**src/rtl/fp32_pkg.sv**
```systemverilog
// Shared constants, state and operand-class types for the FP32 multiplier back end.
package fp32_pkg;

    localparam int unsigned EXP_W  = 8;
    localparam int unsigned MAN_W  = 23;
    localparam int unsigned PROD_W = 2 * (MAN_W + 1);
    localparam int unsigned BIAS   = 127;
    localparam int unsigned E_W    = 10;

    localparam logic [31:0]      QNAN    = 32'h7FC0_0000;
    localparam logic [EXP_W-1:0] EXP_INF = 8'hFF;

    typedef enum logic [2:0] {
        StIdle,
        StWaitMul,
        StNorm,
        StRound,
        StDone
    } state_e;

    typedef enum logic [1:0] {
        ClsNorm,
        ClsZero,
        ClsInf,
        ClsNan
    } op_class_e;

    // Denormals are flushed to zero, so any zero exponent is treated as zero.
    function automatic op_class_e classify(input logic [31:0] op);
        op_class_e cls;
        cls = ClsNorm;
        if (op[30:23] == '0) begin
            cls = ClsZero;
        end else if (op[30:23] == EXP_INF) begin
            cls = (op[22:0] == '0) ? ClsInf : ClsNan;
        end
        return cls;
    endfunction

endpackage

```
**src/rtl/fp32_mul_norm_round_if.sv**
```systemverilog
// Handshake and data bundle between the multiplier front end, back end and consumer.
interface fp32_mul_norm_round_if;
    import fp32_pkg::*;

    logic              start;
    logic [31:0]       op_a;
    logic [31:0]       op_b;
    logic              mul_ack;
    logic [PROD_W-1:0] mul_product;
    logic              mul_set_ack;
    logic              busy;
    logic [31:0]       result;
    logic              result_valid;
    logic              result_ack;
    logic              flag_ovf;
    logic              flag_unf;
    logic              flag_inv;

    modport slave (
        input  start, op_a, op_b, mul_ack, mul_product, result_ack,
        output mul_set_ack, busy, result, result_valid, flag_ovf, flag_unf, flag_inv
    );

    modport master (
        output start, op_a, op_b, mul_ack, mul_product, result_ack,
        input  mul_set_ack, busy, result, result_valid, flag_ovf, flag_unf, flag_inv
    );

endinterface

```
**src/rtl/fp32_mul_norm_round_rne.sv**
```systemverilog
// Round-to-nearest-even on a normalized 24-bit mantissa with exponent bump on carry out.
module fp_round_rne
    import fp32_pkg::*;
(
    input  logic [MAN_W:0] m,
    input  logic           g,
    input  logic           s,
    input  logic [E_W-1:0] e,
    output logic [MAN_W:0] m_rnd,
    output logic [E_W-1:0] e_rnd
);

    logic           round_up;
    logic [MAN_W+1:0] sum;

    assign round_up = g & (s | m[0]);
    assign sum      = {1'b0, m} + {{(MAN_W + 1){1'b0}}, round_up};

    always_comb begin
        m_rnd = sum[MAN_W:0];
        e_rnd = e;
        if (sum[MAN_W+1]) begin
            m_rnd = {1'b1, {MAN_W{1'b0}}};
            e_rnd = e + 10'd1;
        end
    end

endmodule

```
**src/rtl/fp32_mul_norm_round.sv**
```systemverilog
// FP32 multiplier back end: operand classing, product normalization, RNE rounding, packing.
module fp32_mul_norm_round
    import fp32_pkg::*;
(
    input  logic                   clk,
    input  logic                   rst,
    fp32_mul_norm_round_if.slave   bus
);

    state_e            state_q, state_d;
    logic              sign_q;
    logic [EXP_W-1:0]  ea_q, eb_q;
    op_class_e         cls_a_q, cls_b_q;
    logic [PROD_W-1:0] prod_q;
    logic [MAN_W:0]    m_q;
    logic              g_q, s_q;
    logic [E_W-1:0]    e_q;
    logic [31:0]       result_q;
    logic              valid_q, set_ack_q, ovf_q, unf_q, inv_q;

    logic [E_W-1:0]    e_sum;
    logic [MAN_W:0]    m_n;
    logic              g_n, s_n;
    logic [E_W-1:0]    e_n;
    logic [MAN_W:0]    m_r;
    logic [E_W-1:0]    e_r_raw;
    logic signed [E_W-1:0] e_r;
    logic              is_inv, any_inf, any_zero;
    logic [31:0]       res_c;
    logic              ovf_c, unf_c, inv_c;

    always_comb begin
        state_d = state_q;
        unique case (state_q)
            StIdle:    if (bus.start) state_d = StWaitMul;
            StWaitMul: if (bus.mul_ack) state_d = StNorm;
            StNorm:    state_d = StRound;
            StRound:   state_d = StDone;
            StDone:    if (valid_q && bus.result_ack) state_d = StIdle;
            default:   state_d = StIdle;
        endcase
    end

    assign e_sum = {2'b00, ea_q} + {2'b00, eb_q} - 10'(BIAS);

    always_comb begin
        if (prod_q[PROD_W-1]) begin
            m_n = prod_q[47:24];
            g_n = prod_q[23];
            s_n = |prod_q[22:0];
            e_n = e_sum + 10'd1;
        end else begin
            m_n = prod_q[46:23];
            g_n = prod_q[22];
            s_n = |prod_q[21:0];
            e_n = e_sum;
        end
    end

    fp_round_rne u_round (
        .m     (m_q),
        .g     (g_q),
        .s     (s_q),
        .e     (e_q),
        .m_rnd (m_r),
        .e_rnd (e_r_raw)
    );

    assign e_r      = $signed(e_r_raw);
    assign is_inv   = (cls_a_q == ClsNan) || (cls_b_q == ClsNan) ||
                      (cls_a_q == ClsInf && cls_b_q == ClsZero) ||
                      (cls_a_q == ClsZero && cls_b_q == ClsInf);
    assign any_inf  = (cls_a_q == ClsInf) || (cls_b_q == ClsInf);
    assign any_zero = (cls_a_q == ClsZero) || (cls_b_q == ClsZero);

    always_comb begin
        res_c = {sign_q, e_r[7:0], m_r[MAN_W-1:0]};
        ovf_c = 1'b0;
        unf_c = 1'b0;
        inv_c = 1'b0;
        if (is_inv) begin
            res_c = QNAN;
            inv_c = 1'b1;
        end else if (any_inf) begin
            res_c = {sign_q, EXP_INF, {MAN_W{1'b0}}};
        end else if (any_zero) begin
            res_c = {sign_q, 31'b0};
        end else if (e_r >= 10'sd255) begin
            res_c = {sign_q, EXP_INF, {MAN_W{1'b0}}};
            ovf_c = 1'b1;
        end else if (e_r <= 10'sd0) begin
            res_c = {sign_q, 31'b0};
            unf_c = 1'b1;
        end
    end

    always_ff @(posedge clk) begin
        if (!rst) begin
            state_q   <= StIdle;
            sign_q    <= 1'b0;
            ea_q      <= '0;
            eb_q      <= '0;
            cls_a_q   <= ClsNorm;
            cls_b_q   <= ClsNorm;
            prod_q    <= '0;
            m_q       <= '0;
            g_q       <= 1'b0;
            s_q       <= 1'b0;
            e_q       <= '0;
            result_q  <= '0;
            valid_q   <= 1'b0;
            set_ack_q <= 1'b0;
            ovf_q     <= 1'b0;
            unf_q     <= 1'b0;
            inv_q     <= 1'b0;
        end else begin
            state_q   <= state_d;
            set_ack_q <= (state_q == StWaitMul) && bus.mul_ack;
            unique case (state_q)
                StIdle: begin
                    if (bus.start) begin
                        sign_q  <= bus.op_a[31] ^ bus.op_b[31];
                        ea_q    <= bus.op_a[30:23];
                        eb_q    <= bus.op_b[30:23];
                        cls_a_q <= classify(bus.op_a);
                        cls_b_q <= classify(bus.op_b);
                    end
                end
                StWaitMul: if (bus.mul_ack) prod_q <= bus.mul_product;
                StNorm: begin
                    m_q <= m_n;
                    g_q <= g_n;
                    s_q <= s_n;
                    e_q <= e_n;
                end
                StRound: begin
                    result_q <= res_c;
                    ovf_q    <= ovf_c;
                    unf_q    <= unf_c;
                    inv_q    <= inv_c;
                end
                StDone: begin
                    // Valid rises one cycle after entering DONE; ack is honoured only once it is up.
                    if (!valid_q) valid_q <= 1'b1;
                    else if (bus.result_ack) valid_q <= 1'b0;
                end
                default: ;
            endcase
        end
    end

    assign bus.mul_set_ack  = set_ack_q;
    assign bus.busy         = (state_q != StIdle);
    assign bus.result       = result_q;
    assign bus.result_valid = valid_q;
    assign bus.flag_ovf     = ovf_q;
    assign bus.flag_unf     = unf_q;
    assign bus.flag_inv     = inv_q;

endmodule
```
**src/flat_wrapper.sv**
```systemverilog
// flat-port wrapper written by rule: the top's interface ports become plain ports
module fp32_mul_norm_round_flat import fp32_pkg::*;
  (clk, rst, bus_start, bus_op_a, bus_op_b, bus_mul_ack, bus_mul_product, bus_result_ack, bus_mul_set_ack, bus_busy, bus_result, bus_result_valid, bus_flag_ovf, bus_flag_unf, bus_flag_inv);
  fp32_mul_norm_round_if bus_i ();
  input  logic clk;
  input  logic rst;
  input wire logic [$bits(bus_i.start)-1:0] bus_start;
  input wire logic [$bits(bus_i.op_a)-1:0] bus_op_a;
  input wire logic [$bits(bus_i.op_b)-1:0] bus_op_b;
  input wire logic [$bits(bus_i.mul_ack)-1:0] bus_mul_ack;
  input wire logic [$bits(bus_i.mul_product)-1:0] bus_mul_product;
  input wire logic [$bits(bus_i.result_ack)-1:0] bus_result_ack;
  output wire logic [$bits(bus_i.mul_set_ack)-1:0] bus_mul_set_ack;
  output wire logic [$bits(bus_i.busy)-1:0] bus_busy;
  output wire logic [$bits(bus_i.result)-1:0] bus_result;
  output wire logic [$bits(bus_i.result_valid)-1:0] bus_result_valid;
  output wire logic [$bits(bus_i.flag_ovf)-1:0] bus_flag_ovf;
  output wire logic [$bits(bus_i.flag_unf)-1:0] bus_flag_unf;
  output wire logic [$bits(bus_i.flag_inv)-1:0] bus_flag_inv;
  assign bus_i.start = bus_start;
  assign bus_i.op_a = bus_op_a;
  assign bus_i.op_b = bus_op_b;
  assign bus_i.mul_ack = bus_mul_ack;
  assign bus_i.mul_product = bus_mul_product;
  assign bus_i.result_ack = bus_result_ack;
  assign bus_mul_set_ack = bus_i.mul_set_ack;
  assign bus_busy = bus_i.busy;
  assign bus_result = bus_i.result;
  assign bus_result_valid = bus_i.result_valid;
  assign bus_flag_ovf = bus_i.flag_ovf;
  assign bus_flag_unf = bus_i.flag_unf;
  assign bus_flag_inv = bus_i.flag_inv;
  fp32_mul_norm_round u_core (.clk(clk), .rst(rst), .bus(bus_i));
endmodule
```
**config.mk**
```make
export PLATFORM = ihp-sg13g2
export DESIGN_NAME = fp32_mul_norm_round_flat
export DESIGN_NICKNAME = d
export VERILOG_FILES = /design/src/rtl/fp32_pkg.sv /design/src/rtl/fp32_mul_norm_round_if.sv /design/src/rtl/fp32_mul_norm_round_rne.sv /design/src/rtl/fp32_mul_norm_round.sv /design/src/flat_wrapper.sv
export SDC_FILE = /design/constraint.sdc
export NUM_CORES = 1
export LEC_CHECK = 0
export ABC_AREA = 1
export BUFFER_PORTS_ARGS = -buffer_cell sg13g2_buf_4
export CAP_MARGIN = 5
export CORE_ASPECT_RATIO = 1.75
export CORE_MARGIN = 20
export CORE_UTILIZATION = 45
export DETAILED_ROUTE_END_ITERATION = 12
export HOLD_SLACK_MARGIN = 0.08
export PLACE_DENSITY = 0.73
export SYNTH_ARGS = -nofsm -noshare
export SYNTH_HDL_FRONTEND = slang
export SYNTH_SLANG_ARGS = --single-unit
```
**constraint.sdc**
```tcl
create_clock -name clk -period 3.6 [get_ports clk]
set_input_delay 0.36 -clock clk [delete_from_list [all_inputs] [get_ports clk]]
set_output_delay 0.36 -clock clk [all_outputs]
set_load 0.05 [all_outputs]
```
==> results.py, run 1 <==
metrics = {
    "setup_path": {
        "cp_cell_sequence": "inv_8 > nor3_2 > nand4_1 > nor3_2 > nand4_1 > buf_1 > nor3_2 > nand4_1 > nor3_2 > nand3_1 > nor2_2 > nand3_1 > nor2_1 > nand2_2 > xor2_1 > nand2_2 > inv_4 > buf_1 > nand3_1 > a21oi_2",
        "cp.depth": 20,
        "critical-path-top-delay-family": "simple AND/OR/NAND/NOR gates",
        "cp_max_fo": 8,
        "critical_path_buf_inv_count": 4,
        "path_class": "reg2reg",
        "reg2reg_depth": 20,
        "slowest_delay_ps": 240,
        "cp-end-kind": "flop",
        "arrival_ps": 3320,
        "timing.critical_path.mode_cell": "nor3_2",
        "cpMaxStageDelayCell": "dfrbpq_1",
        "crit_required_ps": 3840,
        "crit_path_start_kind": "flop",
    },
    "route": {
        "wl_per_cell_um": 21.4,
        "antenna_left": 0,
        "routed-wl-metal3_um": 12500,
        "drc": 0,
        "wl_metal4_um": 660,
        "drt_pre_antenna_iters": 4,
        "num_vias": 6803,
        "wl_metal2_um": 14300,
        "drt-initial-drc-count": 249,
        "drt-total-wl_um": 27400,
        "routed_via_density": 5.29,
    },
    "power": {
        "leakage_nw": 855,
        "power.density_mw_per_mm2": 269,
        "max-vdd-ir-drop_v": 0.00416,
    },
    "global_routing": {
        "grt_max_degree": 17,
        "top_usage_layer": "Metal2",
        "grt_pass1_wl_um": 44300,
        "grt_usage_pct": 7.94,
        "use_metal4_pct": 0,
        "grt_pass1_vias": 7128,
        "globalRoutemetal3Util_pct": 12.6,
        "use_metal2_pct": 20.0,
        "grt_overflow": 0,
        "antenna_found_initial": 0,
    },
    "yosys": {
        "synthTopCellsByArea": "dfrbpq_1, o21ai_1, a21oi_1",
        "syn_area_per_cell_um2": 15.6,
        "synth.most_common_cell": "o21ai_1",
        "synthDistinctLibCells": 31,
        "syn-cell-area_mm2": 0.0141,
        "yosysTopAreaCellShare_pct": 50.3,
        "syn_inst": 904,
        "yosysSeqAreaShare_pct": 50.3,
        "synth_top_cell_by_area": "dfrbpq_1",
        "ys.warnings.count": 1,
        "synth_seq_cells": 145,
        "synth_ff_type": "dfrbpq_1",
        "ys_top_cells_by_count": "o21ai_1, dfrbpq_1, a21oi_1",
    },
    "finish": {
        "multiInputGateArea_mm2": 0.00581,
        "fillerInstances": 1653,
        "layout.area.seq_mm2": 0.00710,
        "area_growth_pct": 34.0,
        "diodes": 0,
        "nets": 1389,
        "drive_gt1_share_pct": 21.0,
    },
    "outcome": {
        "status": "finished with violations",
        "violations": "fanout limit",
    },
    "clock_tree": {
        "cts_tree": "built",
        "postCtsResizedCells": 0,
        "post-cts-setup-buffers": 0,
        "cts_buffer_depth": 3,
        "cts-root-buf": "buf_8",
        "cts_num_sinks": 145,
        "clk_latency_ps": 360,
        "cts_hold_buffers": 0,
        "htree_levels": 5,
        "clk_pin_slew_ps": 20,
        "numCtsBuffers": 49,
    },
    "placed_design": {
        "routabilityCongestion": 0.607,
        "port_buffers": 154,
        "place_ws_ps": 536,
        "dp_hpwl_um": 21900,
    },
    "floorplanning": {
        "rows": 61,
        "pin_count": 155,
        "die_height_um": 274,
        "core_area_mm2": 0.0308,
        "start_util_pct": 45.9,
        "die-area_mm2": 0.0477,
        "die_w_um": 174,
        "taps": 0,
    },
    "timing": {
        "fin_crit_ps": 3070,
        "setup_violations": 0,
        "layout_setup_ws_ps": 526,
        "tightest_slew_ps": 549,
        "slew_headroom_pct": 78.1,
        "drv_fanout": 1,
        "maxSlewViolCount": 0,
        "skew_ps": 4.52,
        "clock.fmax_ghz": 0.325,
        "rsz0062_at_grt": "no",
        "setup-tns-final_ps": 0,
        "post-route-period-util_pct": 85.4,
        "finalHoldViolCount": 0,
    },
    "worst_hold_path": {
        "min_path_cells": 3,
        "hold_path_class": "in2reg",
    },
    "run": {
        "cap_violations": 0,
    },
}
[final timing paths]
check,startpoint,end,slack [ps]
worst max-delay path,u_core.m_q[1],u_core.bus.result[8],530
worst min-delay path,bus_op_b[30],u_core.eb_q[7],170
worst min register to register,u_core.prod_q[7],u_core.prod_q[7],290
worst max register to register,u_core.m_q[1],u_core.bus.result[8],530
[state kept, by name, indices dropped and copies added, names as in the netlist, 2 cells and up]
register and count:
u_core.bus.result 32, u_core.cls_b_q 2, u_core.e_q 10, u_core.eb_q 8
u_core.prod_q 48, u_core.m_q 24, u_core.ea_q 8, u_core.cls_a_q 2
u_core.state_q 3
[report_power, final]
group	switching (mW)	internal [mW]	total [mW]
registers	0.0664	2.41	2.48
clock network	0.573	1.33	1.90
logic	0.445	0.277	0.722
[placed cells by master (no fill, tap or decap)]
cell and n:
nand4_1 20, buf_8 33, buf_16 16, a21o_1 1
o21ai_1 153, xor2_1 23, buf_4 154, nand3_1 44
nor2_1 40, nand2b_1 5, nor2b_1 6, inv_8 1
inv_4 2, nor4_1 18, nor2_2 4, a22oi_1 3
a21oi_1 134, a221oi_1 4, nor3_2 4, and2_1 3
xnor2_1 20, nor2b_2 2, nor3_1 8, inv_1 117
buf_1 78, dfrbpq_1 145, nand2_1 48, nand2_2 26
tiehi 145, a21oi_2 28
[routing by layer]
| layer | share of wire, % | vias up |
|---|---|---|
| Metal1 | - | 3802 |
| Metal2 | 52 | 2901 |
| Metal4 | 2.4 | 0 |
| Metal3 | 45 | 100 |
| Metal5 | 0 | - |
[worst register-to-register path, stage by stage (launching register included)]
cell	delay, ps
dfrbpq_1	240
inv_8	40
nor3_2	170
nand4_1	240
nor3_2	180
nand4_1	120
buf_1	140
nor3_2	180
nand4_1	220
nor3_2	130
nand3_1	140
nor2_2	100
nand3_1	130
nor2_1	100
nand2_2	70
xor2_1	190
nand2_2	130
inv_4	60
buf_1	150
nand3_1	140
a21oi_2	80
[logic make-up after synthesis]
logic type	synth area share [%]
flops	50.3
other cells	0.0513
compound gates	22.0
xor+xnor	4.42
buf+inv	8.61
simple gates	14.6
[through the flow]
step / instances / cell area (um^2) / hold slack [ps] / util, % / total power [mW]
final: 1285 / 18900 / 171 / 61.6 / 5.10
after global routing: 1285 / 18900 / 150 / 61.6 / 5.31
after CTS: 1285 / 18900 / 151 / 61.6 / 5.13
after detailed placement: 1221 / 17400 / 283 / 56.4 / 3.22
after global placement: 1221 / 17400 / 277 / 56.4 / 3.20
after floorplan: 1048 / 15200 / 266 / - / 3.07
[area by class of cell]
cell class / instances / share of cell area [%]
tie cells: 145 / 5.56
clock buffers: 49 / 7.94
clock inverters: 15 / 0.431
multi-input cells: 594 / 30.6
inverters: 105 / 3.14
repair buffers: 232 / 14.8
flip-flops and latches: 145 / 37.5
Note: power is estimated with default switching activity, not from simulation.
==> inputs of run 2 (changes only) <==
- CTS_BUF_LIST: default -> sg13g2_buf_16
==> run 2 against run 1 <==
The flow still finishes with violations (fanout limit). Sequential power is essentially flat. Worst hold slack improved by 82 ps. Cell area grew 3.8%. Clock skew grew 2.5 ps. Final cell count is the same. Combinational power rose by 0.8%. Critical path depth unchanged. Sequential cell count stayed put. First-iteration DRC count is 14% higher. Global-route usage grew 0.16 points. Via count up 0.88%. Fmax is 1.3% lower.
==> results.py, run 2 (synthesized netlist as in run 1, its figures left out) <==
metrics = {
    "finish": {
        "largest_register": "u_core.prod_q",
        "diodes": 0,
        "utilization_pct": 63.9,
        "area_growth_pct": 39.1,
        "final_cell_mix": "buf_4, o21ai_1, dfrbpq_1, tiehi, a21oi_1",
        "nets": 1389,
        "drive_gt1_share_pct": 21.0,
        "mostFrequentLayoutCell": "buf_4",
        "largest_reg_flops": 48,
    },
    "route": {
        "routed_via_density": 5.34,
        "drt_pre_antenna_iters": 4,
        "antenna_left": 0,
        "drt-initial-drc-count": 284,
        "drt-total-wl_um": 27900,
        "num_vias": 6863,
        "wl_per_cell_um": 21.7,
        "drc": 0,
    },
    "timing": {
        "setup-tns-final_ps": 0,
        "fin_crit_ps": 3110,
        "maxSlewViolCount": 0,
        "layout_setup_ws_ps": 485,
        "drv_fanout": 1,
        "finalHoldViolCount": 0,
        "setup_violations": 0,
        "clock.fmax_ghz": 0.321,
        "tightest_slew_ps": 556,
        "slew_headroom_pct": 77.8,
        "rsz0062_at_grt": "no",
        "skew_ps": 6.97,
        "post-route-period-util_pct": 86.5,
    },
    "power": {
        "max-vdd-ir-drop_v": 0.00517,
        "leakage_nw": 838,
        "power.density_mw_per_mm2": 299,
    },
    "setup_path": {
        "cp-end-kind": "flop",
        "crit_required_ps": 3760,
        "path_class": "reg2reg",
        "arrival_ps": 3270,
        "cp_max_fo": 8,
        "crit_path_start_kind": "flop",
    },
    "clock_tree": {
        "cts_hold_buffers": 0,
        "postCtsResizedCells": 0,
        "cts-root-buf": "buf_16",
        "cts_num_sinks": 145,
        "clk_pin_slew_ps": 20,
        "numCtsBuffers": 49,
        "cts_tree": "built",
        "cts_buffer_depth": 3,
        "clk_latency_ps": 280,
        "htree_levels": 5,
        "post-cts-setup-buffers": 0,
    },
    "global_routing": {
        "grt_overflow": 0,
        "grt_usage_pct": 8.10,
        "grt_pass1_wl_um": 45100,
        "grt_pass1_vias": 7183,
        "antenna_found_initial": 0,
        "grt_max_degree": 17,
    },
    "floorplanning": {
        "start_util_pct": 45.9,
        "core_area_mm2": 0.0308,
        "die_height_um": 274,
        "die_w_um": 174,
        "pin_count": 155,
        "taps": 0,
        "rows": 61,
        "die-area_mm2": 0.0477,
    },
    "outcome": {
        "status": "finished with violations",
        "violations": "fanout limit",
    },
    "placed_design": {
        "routabilityCongestion": 0.607,
        "port_buffers": 154,
        "place_ws_ps": 536,
        "dp_hpwl_um": 21900,
    },
    "run": {
        "cap_violations": 0,
    },
    "worst_hold_path": {
        "hold_path_class": "in2reg",
    },
}
-- run 2: cell types whose count changed in the layout (fill, tap and decap cells not counted) --
cell,previous run,this run
buf_16,16,49
buf_8,33,0
-- run 2: worst max-delay path, cell delays in order (launching register included) --
cell and delay, ps:
dfrbpq_1 240, inv_8 40, nor3_2 160, nand4_1 240
nor3_2 180, nand4_1 120, buf_1 140, nor3_2 180
nand4_1 220, nor3_2 150, nand3_1 150, nor2_2 100
nand3_1 130, nor2_1 110, nand2_2 80, xor2_1 190
nand2_2 130, inv_4 60, buf_1 150, nand3_1 130
a21oi_2 80
-- run 2: final cells by class --
cell class,instances,area (um^2)
Fill cell,1569,11100
Sequential cell,145,7100
Tie cell,145,1050
Inverter,105,595
Clock inverter,15,81.6
Timing Repair Buffer,232,2800
Multi-Input combinational cell,594,5810
Clock buffer,49,2220
-- run 2: report_power, final --
group / internal (mW) / switching [mW]
clock network: 1.98 / 0.685
logic: 0.277 / 0.451
registers: 2.42 / 0.0679
total: 4.68 / 1.20
-- run 2: routing by layer --
| metal | global-route usage (%) | wire [um] | vias up |
|---|---|---|---|
| Metal5 | 0 | 11 | - |
| Metal4 | 0.0751 | 427 | 2 |
| Metal3 | 12.7 | 12600 | 94 |
| Metal2 | 20.5 | 14900 | 2963 |
| Metal1 | - | - | 3804 |
-- run 2: per-stage QoR --
| stage | hold slack, ps | total power, mW | area [um^2] | cells |
|---|---|---|---|---|
| after detailed placement | 283 | 3.22 | 17400 | 1221 |
| after floorplan | 266 | 3.07 | 15200 | 1048 |
| final | 253 | 5.88 | 19700 | 1285 |
| after CTS | 235 | 5.90 | 19700 | 1285 |
| after global routing | 237 | 6.08 | 19700 | 1285 |
| after global placement | 277 | 3.20 | 17400 | 1221 |
-- run 2: path summary, 6_finish.rpt --
path,depth (start not counted),startpoint,slack (ps),to
max,20,u_core.m_q[1],490,u_core.bus.result[7]
min,3,bus_op_b[30],250,u_core.eb_q[7]
max reg2reg,20,u_core.m_q[1],490,u_core.bus.result[7]
min reg2reg,2,u_core.prod_q[7],290,u_core.prod_q[7]
==> inputs of run 3 (changes only) <==
==> constraint.sdc (replaced) <==
create_clock -name clk -period 3.6 [get_ports clk]
set_input_delay 0.18 -clock clk [delete_from_list [all_inputs] [get_ports clk]]
set_output_delay 0.18 -clock clk [all_outputs]
set_load 0.05 [all_outputs]
==> run 3 against run 2 <==
The run still ends with fanout limit unresolved. Critical path depth stayed put. Total power hardly changed. Sequential power hardly changed. Cell area is 0.54% higher. Non-clock buffer count is 7 higher. Critical endpoint is now u_core.bus.result[27]. First-iteration DRC count is 5.6% higher. Die area stayed put. Clock skew is 1.5 ps higher. Worst hold slack worse by 150 ps. Sequential cell count stayed put.
==> results.py, run 3 (synthesized netlist as in run 1, its figures left out) <==
metrics = {
    "route": {
        "drt-initial-drc-count": 300,
        "routed_via_density": 5.33,
        "drt-total-wl_um": 28300,
        "wl_metal4_um": 677,
        "wl_metal2_um": 15100,
        "wl_per_cell_um": 21.9,
        "drt_pre_antenna_iters": 5,
        "num_vias": 6885,
        "antenna_left": 0,
        "routed-wl-metal3_um": 12500,
        "drc": 0,
    },
    "finish": {
        "utilization_pct": 64.2,
        "fin_area_mm2": 0.0198,
        "final_cell_mix": "buf_4, o21ai_1, dfrbpq_1, tiehi, a21oi_1",
        "fin_cells": 1292,
        "mostFrequentLayoutCell": "buf_4",
        "diodes": 0,
        "largest_register": "u_core.prod_q",
        "largest_reg_flops": 48,
        "area_growth_pct": 39.9,
        "drive_gt1_share_pct": 20.9,
        "nets": 1396,
    },
    "placed_design": {
        "dp_hpwl_um": 22000,
        "placed_cells": 1222,
        "dpl-instance-area_mm2": 0.0174,
        "place_ws_ps": 453,
        "port_buffers": 154,
        "routabilityCongestion": 0.610,
    },
    "floorplanning": {
        "die_w_um": 174,
        "die-area_mm2": 0.0477,
        "die_height_um": 274,
        "rows": 61,
        "core_area_mm2": 0.0308,
        "start_util_pct": 45.9,
        "taps": 0,
        "pin_count": 155,
    },
    "setup_path": {
        "cp_max_fo": 8,
        "cp-end-kind": "flop",
        "crit_required_ps": 3760,
        "reg2reg_depth": 20,
        "path_class": "reg2reg",
        "timing.rr.end": "u_core.bus.result[27]",
        "r2r-start": "u_core.g_q",
        "ff2ff_setup_slack_ps": 380,
        "crit_path_start_kind": "flop",
        "arrival_ps": 3380,
    },
    "timing": {
        "setup-tns-final_ps": 0,
        "maxSlewViolCount": 0,
        "skew_ps": 8.50,
        "post-route-period-util_pct": 89.5,
        "clock.fmax_ghz": 0.310,
        "tightest_slew_ps": 584,
        "slew_headroom_pct": 76.7,
        "fin_crit_ps": 3220,
        "layout_setup_ws_ps": 376,
        "setup_violations": 0,
        "drv_fanout": 1,
        "rsz0062_at_grt": "no",
        "finalHoldViolCount": 0,
    },
    "clock_tree": {
        "numCtsBuffers": 49,
        "postCtsResizedCells": 0,
        "post-cts-setup-buffers": 0,
        "cts_num_sinks": 145,
        "clk_latency_ps": 280,
        "cts_tree": "built",
        "clk_pin_slew_ps": 20,
        "cts_buffer_depth": 3,
        "cts-root-buf": "buf_16",
        "htree_levels": 5,
    },
    "power": {
        "p_sw_mw": 1.20,
        "power.density_mw_per_mm2": 297,
        "intPower_mw": 4.68,
        "swShare_pct": 20.4,
        "max-vdd-ir-drop_v": 0.00471,
        "pwr-share-comb_pct": 12.4,
        "seqPwrFrac_pct": 42.3,
        "clkPwrFrac_pct": 45.3,
        "leakage_nw": 839,
    },
    "global_routing": {
        "grt_overflow": 0,
        "grt_usage_pct": 8.11,
        "antenna_found_initial": 0,
        "grt_max_degree": 17,
        "grt_pass1_wl_um": 45200,
        "grt_pass1_vias": 7153,
    },
    "outcome": {
        "status": "finished with violations",
        "violations": "fanout limit",
    },
    "worst_hold_path": {
        "hold_path_class": "in2reg",
        "hold_start": "bus_mul_product[14]",
        "min_path_cells": 3,
        "hold_path_end": "u_core.prod_q[14]",
    },
    "run": {
        "cap_violations": 0,
    },
}
==> run 3: changes by cell type in the layout (fill, tap and decap cells not counted), sizes merged <==
cell,before,now
buf,281,282
dlygate4sd3,0,6
==> run 3: power by group through the flow <==
| stage | logic [mW] | registers [mW] | clock network [mW] |
|---|---|---|---|
| after floorplan | 0.561 | 2.51 | 0 |
| final | 0.730 | 2.49 | 2.67 |
| after CTS | 0.732 | 2.49 | 2.69 |
| after global routing | 0.814 | 2.50 | 2.77 |
| after global placement | 0.706 | 2.49 | 0 |
| after detailed placement | 0.718 | 2.50 | 0 |
==> run 3: how the worst max path moves through the flow <==
| stage | cells past startpoint | endpoint | slack (ps) | from |
|---|---|---|---|---|
| 2_1_floorplan | 20 | u_core.bus.result[23] | 1030 | u_core.m_q[1] |
| 3_3_place_gp | 20 | u_core.bus.result[7] | 610 | u_core.m_q[1] |
| 3_5_place_dp | 20 | u_core.bus.result[7] | 450 | u_core.m_q[0] |
| 4_1_cts | 20 | u_core.bus.result[7] | 400 | u_core.m_q[0] |
| 5_1_grt | 20 | u_core.bus.result[8] | 90 | u_core.m_q[0] |
| 6_report | 20 | u_core.bus.result[27] | 380 | u_core.g_q |
==> run 3: stage by stage <==
step	hold WS [ps]	power, mW
finish	106	5.88
CTS	80.2	5.91
detailed placement	279	3.22
floorplan	266	3.07
global route	82.2	6.08
global placement	277	3.20
==> run 3: final cells by class <==
type,count,area (um^2)
Fill cell,1549,11000
Sequential cell,145,7100
Multi-Input combinational cell,594,5810
Timing Repair Buffer,239,2910
Clock buffer,49,2220
Tie cell,145,1050
Inverter,105,595
Clock inverter,15,81.6
==> run 3: routing by layer <==
layer	share of wire [%]	up-vias	GRT usage, %
Metal1	-	3821	-
Metal4	2.4	0	0.0751
Metal3	44	113	12.7
Metal2	53	2951	20.6
Metal5	0	-	0
==> run 3: critical path: stages (launching register included) <==
cell	delay (ps)
dfrbpq_1	200
nand2_2	90
nor3_2	180
nand4_1	290
nor3_2	200
nand4_1	120
buf_1	140
nor3_2	180
nand4_1	270
nor3_2	130
nand3_1	140
nor2_2	90
nand3_1	130
nor2_1	110
nand2_2	80
xor2_1	190
buf_1	200
nand3_1	150
nand2_2	60
nand2_2	50
a21oi_2	70
==> run 3: timing repair <==
action / 4_1_cts / 5_1_grt
endpoints found under the hold margin: 6 / 0
hold buffers: 6 / 0
setup endpoints to repair: 0 / 0
